==> src/rtl/life_engine_seq.sv <==
// Row-sequential Game of Life engine: loads N rows, computes one row per cycle into a shadow, commits all at once.
// Latency: N+1 cycles from an accepted step to the state_o update; gen_done_o pulses the cycle after that.
// Backpressure: load_ready_o is low while a generation is in flight; step/run/load are ignored then.
module life_engine_seq #(
    parameter int M       = 16,
    parameter int N       = 16,
    parameter bit WRAP    = 1'b1,
    parameter bit HALT_EN = 1'b1,
    parameter int GEN_W   = 16
) (
    input  logic             clk_i,
    input  logic             reset_i,
    input  logic             load_valid_i,
    input  logic [M-1:0]     load_row_i,
    output logic             load_ready_o,
    input  logic             step_i,
    input  logic             run_i,
    output logic             busy_o,
    output logic             gen_done_o,
    output logic [GEN_W-1:0] gen_count_o,
    output logic             still_o,
    output logic             extinct_o,
    output logic [N*M-1:0]   state_o
);

    localparam int            PW   = $clog2(N);
    localparam logic [PW-1:0] LAST = PW'(N - 1);

    typedef enum logic [1:0] {IDLE, LOAD, COMPUTE, COMMIT} fsm_t;
    fsm_t cur_st, nxt_st;

    logic [N-1:0][M-1:0] grid, shadow;
    logic [PW-1:0]       ptr, ptr_up, ptr_dn;
    logic [M-1:0]        row_up, row_mid, row_dn, row_nxt;
    logic [M-1:0]        up_l, up_r, mid_l, mid_r, dn_l, dn_r;
    logic                load_acc, last_row, halted, start;
    logic                new_still, new_extinct, run_cont;

    assign load_ready_o = (cur_st == IDLE) || (cur_st == LOAD);
    assign busy_o       = (cur_st == COMPUTE) || (cur_st == COMMIT);
    assign load_acc     = load_valid_i && load_ready_o;
    assign last_row     = (ptr == LAST);
    assign state_o      = grid;

    // Once a run has halted, holding run_i does not restart it; a load or a step is needed.
    assign halted      = HALT_EN && (still_o || extinct_o);
    assign start       = step_i || (run_i && !halted);
    assign new_still   = (shadow == grid);
    assign new_extinct = (shadow == '0);
    assign run_cont    = run_i && !(HALT_EN && (new_still || new_extinct));

    assign ptr_up  = (ptr == '0) ? LAST : ptr - 1'b1;
    assign ptr_dn  = last_row ? '0 : ptr + 1'b1;
    assign row_mid = grid[ptr];
    assign row_up  = (!WRAP && ptr == '0) ? '0 : grid[ptr_up];
    assign row_dn  = (!WRAP && last_row) ? '0 : grid[ptr_dn];

    // Bit x of *_l holds column x-1, bit x of *_r holds column x+1.
    assign up_l  = {row_up[M-2:0], WRAP ? row_up[M-1] : 1'b0};
    assign up_r  = {WRAP ? row_up[0] : 1'b0, row_up[M-1:1]};
    assign mid_l = {row_mid[M-2:0], WRAP ? row_mid[M-1] : 1'b0};
    assign mid_r = {WRAP ? row_mid[0] : 1'b0, row_mid[M-1:1]};
    assign dn_l  = {row_dn[M-2:0], WRAP ? row_dn[M-1] : 1'b0};
    assign dn_r  = {WRAP ? row_dn[0] : 1'b0, row_dn[M-1:1]};

    for (genvar x = 0; x < M; x++) begin : g_cell
        logic [3:0] cnt;
        assign cnt = 4'(up_l[x])  + 4'(row_up[x]) + 4'(up_r[x]) +
                     4'(mid_l[x]) + 4'(mid_r[x]) +
                     4'(dn_l[x])  + 4'(row_dn[x]) + 4'(dn_r[x]);
        assign row_nxt[x] = (cnt == 4'd3) || (row_mid[x] && cnt == 4'd2);
    end

    always_comb begin
        nxt_st = cur_st;
        case (cur_st)
            IDLE: begin
                if (load_acc)   nxt_st = LOAD;
                else if (start) nxt_st = COMPUTE;
            end
            LOAD:    if (load_acc && last_row) nxt_st = IDLE;
            COMPUTE: if (last_row) nxt_st = COMMIT;
            COMMIT:  nxt_st = run_cont ? COMPUTE : IDLE;
            default: nxt_st = IDLE;
        endcase
    end

    always_ff @(posedge clk_i or posedge reset_i) begin
        if (reset_i) begin
            cur_st      <= IDLE;
            ptr         <= '0;
            grid        <= '0;
            shadow      <= '0;
            gen_count_o <= '0;
            still_o     <= 1'b0;
            extinct_o   <= 1'b0;
            gen_done_o  <= 1'b0;
        end else begin
            cur_st     <= nxt_st;
            gen_done_o <= (cur_st == COMMIT);
            case (cur_st)
                IDLE, LOAD: begin
                    if (load_acc) begin
                        grid[ptr] <= load_row_i;
                        ptr       <= ptr_dn;
                        if (last_row) begin
                            gen_count_o <= '0;
                            still_o     <= 1'b0;
                            extinct_o   <= 1'b0;
                        end
                    end
                end
                COMPUTE: begin
                    shadow[ptr] <= row_nxt;
                    ptr         <= ptr_dn;
                end
                COMMIT: begin
                    grid        <= shadow;
                    gen_count_o <= gen_count_o + 1'b1;
                    still_o     <= new_still;
                    extinct_o   <= new_extinct;
                end
                default: ;
            endcase
        end
    end

endmodule

==> config.mk <==
export PLATFORM = asap7
export DESIGN_NAME = life_engine_seq
export DESIGN_NICKNAME = d
export VERILOG_FILES = /design/src/rtl/life_engine_seq.sv
export SDC_FILE = /design/constraint.sdc
export NUM_CORES = 2
export LEC_CHECK = 0
export ABC_AREA = 1
export BUFFER_PORTS_ARGS = -buffer_cell BUFx4_ASAP7_75t_R
export CORE_ASPECT_RATIO = 1.75
export CORE_UTILIZATION = 56
export CORNER = BC
export DETAILED_ROUTE_END_ITERATION = 8
export PLACE_DENSITY = 0.84
export SLEW_MARGIN = 20
export SYNTH_ARGS = -nofsm -noshare
export SYNTH_HDL_FRONTEND = slang
export SYNTH_SLANG_ARGS = --single-unit
==> constraint.sdc <==
# times in ps, capacitances in fF
create_clock -name clk_i -period 1170 [get_ports clk_i]
set_clock_uncertainty 10 [all_clocks]
set_input_delay 117 -clock clk_i [delete_from_list [all_inputs] [get_ports clk_i]]
set_output_delay 117 -clock clk_i [all_outputs]
set_load 5 [all_outputs]
==> impl_metrics.env <==
export IMPL_hp_class="flip-flop to flip-flop"
export IMPL_synth_cell_area_um2=575.3
export IMPL_async_flop_share_pct=100.0
export IMPL_cts_sinks=537
export IMPL_cts_made_buffers=25
export IMPL_grt_use_total_pct=20.15
export IMPL_core_area_um2=1019
export IMPL_drc=0
export IMPL_root_buffer="BUFx8"
export IMPL_seq_area_um2=203.6
export IMPL_ys_ff_latch=537
export IMPL_drtAntennaViolNets=0
export IMPL_crit_type="flip-flop to flip-flop"
export IMPL_gp_congestion=0.7085
export IMPL_drv_slew=0
export IMPL_hpwlAfterDp_um=14600
export IMPL_slowest_stage="DFFASRHQNx1"
export IMPL_wl_per_cell_um=3.735
export IMPL_setup_violations_final=0
export IMPL_ys_warn_count=1
export IMPL_drv_cap=0
export IMPL_critPathArrivalTime_ps=963
export IMPL_synth_distinct_cells=43
export IMPL_fin_crit_sh_pct=77.67
export IMPL_post_place_ws_ps=331.6
export IMPL_synth_avg_cell_area_um2=0.1275
export IMPL_vias_per_cell=8.862
export IMPL_h_tree_depth=1
export IMPL_yosysSeqAreaShare_pct=35.38
export IMPL_rows=156
export IMPL_hold_ws_ps=29.15
export IMPL_cts_setup_buffers=0
export IMPL_fin_ws_ps=261.3
export IMPL_slew_headroom_pct=18.98
export IMPL_multi_input_area_um2=314.4
export IMPL_crit_fanout=48
export IMPL_grt_ovfl_total=0
export IMPL_rsz0062_at_grt="no"
export IMPL_yosysTopAreaCellShare_pct=35.38
export IMPL_synthFlopType="DFFASRHQNx1"
export IMPL_critPathLaunchType="flip-flop"
export IMPL_setup_tns_ps=0
export IMPL_synth_common_cells="INVx1 (707), AO21x1 (612), NOR2x1 (541), DFFASRHQNx1 (537), AOI21x1 (344)"
export IMPL_initial_utilization_pct=56.46
export IMPL_dieArea_um2=1165
export IMPL_grt_pass1_wl_um=27790
export IMPL_syn2layout_area_growth_pct=9.293
export IMPL_crit_buf_inv=4
export IMPL_nNetsFinal=5163
export IMPL_fp_dieW_um=26.23
export IMPL_crit_path_end_kind="flip-flop"
export IMPL_crit_family="simple AND/OR/NAND/NOR gates"
export IMPL_cts_resized=0
export IMPL_min_period_ps=908.7
export IMPL_placed_area_um2=617.3
export IMPL_hold_buffers=0
export IMPL_syn_inst=4512
export IMPL_grt_max_degree=132
export IMPL_max_stage_delay_ps=106
export IMPL_yosysTopAreaCell="DFFASRHQNx1"
export IMPL_synth_most_common_cell="INVx1"
export IMPL_worstPathCellList="INVx2, NOR2x2, INVx1, OA211x2, OR4x1, INVx1, FAx1, INVx1, FAx1, FAx1, FAx1, AND4x1, OAI21x1, NOR2x1, NAND2x1, AOI21x1"
export IMPL_fillerInstances=5332
export IMPL_pin_count=298
export IMPL_num_vias=48010
export IMPL_drive_gt1_share_pct=17.29
export IMPL_drt_iter0_markers=1375
export IMPL_die_height_um=44.40
export IMPL_status="finished clean"
export IMPL_crit_top_cell="FAx1"
export IMPL_io_buffers=297
export IMPL_worst_ep_required_time_ps=1225
export IMPL_finalHoldViolCount=0
export IMPL_max_freq_mhz=1100
export IMPL_clk_latency_ps=85
export IMPL_first_global_vias=41880
export IMPL_clk_pin_slew_worst_paths_ps=16
export IMPL_firstDrtPassIters=5
export IMPL_wirelength_um=20240
export IMPL_final_area_um2=628.8
export IMPL_cts_tree="built"
export IMPL_cts_buffer_depth=3
export IMPL_synth_area_leaders="DFFASRHQNx1 (35%), AO21x1 (9.3%), NOR2x1 (8.2%)"
export IMPL_worst_pin_slew_ps=259.3
export IMPL_antennaDiodeCount=0
-- worst paths after layout --
path                                             start                          end  depth (start not counted)  slack (ps)
max                                 ptr[1]$_DFFE_PP0P_      shadow[181]$_DFFE_PP0P_                         16         261
min                        gen_count_o[15]$_DFFE_PP0P_  gen_count_o[15]$_DFFE_PP0P_                          1          29
max reg2reg                         ptr[1]$_DFFE_PP0P_      shadow[181]$_DFFE_PP0P_                         16         261
min reg2reg                gen_count_o[15]$_DFFE_PP0P_  gen_count_o[15]$_DFFE_PP0P_                          1          29
max in group asynchronous                      reset_i       shadow[36]$_DFFE_PP0P_                          4         810
min in group asynchronous                      reset_i     state_o[178]$_DFFE_PP0P_                          2          58
-- cell families (layout without fill, tap and decap cells) --
family	Yosys count	after routing	share of synthesized area, %
compound gates	1459	1459	26.69
simple gates	1140	1140	18.37
buf+inv	1045	1103	9.952
flops	537	537	35.38
xor+xnor	272	272	7.585
fa+ha+maj	58	58	2.007
other cells	1	537	0.007603
-- layout by cell type, fill, tap and decap left out, types with 6 or more instances in the layout --
cell | Yosys | final
BUFx4 | 0 | 297
AND2x2 | 113 | 113
OA211x2 | 20 | 20
BUFx6f | 12 | 7
NAND2x2 | 8 | 8
AO221x1 | 8 | 8
XOR2x2 | 208 | 208
AND4x1 | 88 | 88
OR5x1 | 6 | 6
DFFASRHQNx1 | 537 | 537
NOR3x1 | 8 | 8
BUFx16f | 0 | 23
OAI21x1 | 112 | 112
AOI221x1 | 8 | 8
NOR2x1 | 541 | 541
NAND2x1 | 227 | 227
OA21x2 | 54 | 54
OAI22x1 | 6 | 6
BUFx12 | 0 | 6
AND5x1 | 31 | 31
AO32x1 | 269 | 269
OR4x1 | 46 | 46
NOR2x2 | 7 | 7
AOI22x1 | 19 | 19
XNOR2x2 | 63 | 63
BUFx8 | 0 | 7
INVx3 | 2 | 7
FAx1 | 54 | 54
AO21x1 | 612 | 612
AND3x1 | 45 | 45
BUFx3 | 43 | 32
INVx1 | 707 | 704
TIEHIx1 | 1 | 537
AOI21x1 | 344 | 344
NAND3x1 | 12 | 12
-- area by class of cell --
| cell class | count | area share [%] |
|---|---|---|
| Sequential cell | 537 | 32.38 |
| Tie cell | 537 | 3.736 |
| Timing Repair Buffer | 342 | 5.642 |
| Clock inverter | 10 | 0.2249 |
| Clock buffer | 35 | 1.540 |
| Tap cell | 312 | 1.447 |
| Multi-Input combinational cell | 2929 | 50.01 |
| Inverter | 716 | 5.027 |
-- per-layer routing --
metal  global-route usage [%]  wire length [µm]  vias to the layer above
M5                      11.82              1945                       50
M3                      42.18              9943                     5827
M4                      6.864              3660                      982
M7                     0.5196                67                        -
M2                      37.96              4591                    25580
M6                    0.07896                30                       25
M1                          -                 -                    15550
-- flip-flops by register name, indices dropped and copies added, names as in the netlist --
register,cells
state_o,256
shadow,256
gen_count_o,16
still_o,1
ptr,4
extinct_o,1
cur_st,2
gen_done_o,1
-- stage by stage --
step / util, % / std cells
after floorplan: - / 5048
after global placement: 60.44 / 5364
after detailed placement: 60.59 / 5372
after CTS: 61.67 / 5417
after global routing: 61.71 / 5418
final: 61.71 / 5418
Power is not shown: default switching activity piles up to over one toggle a cycle in this logic, so the estimate is an artifact.
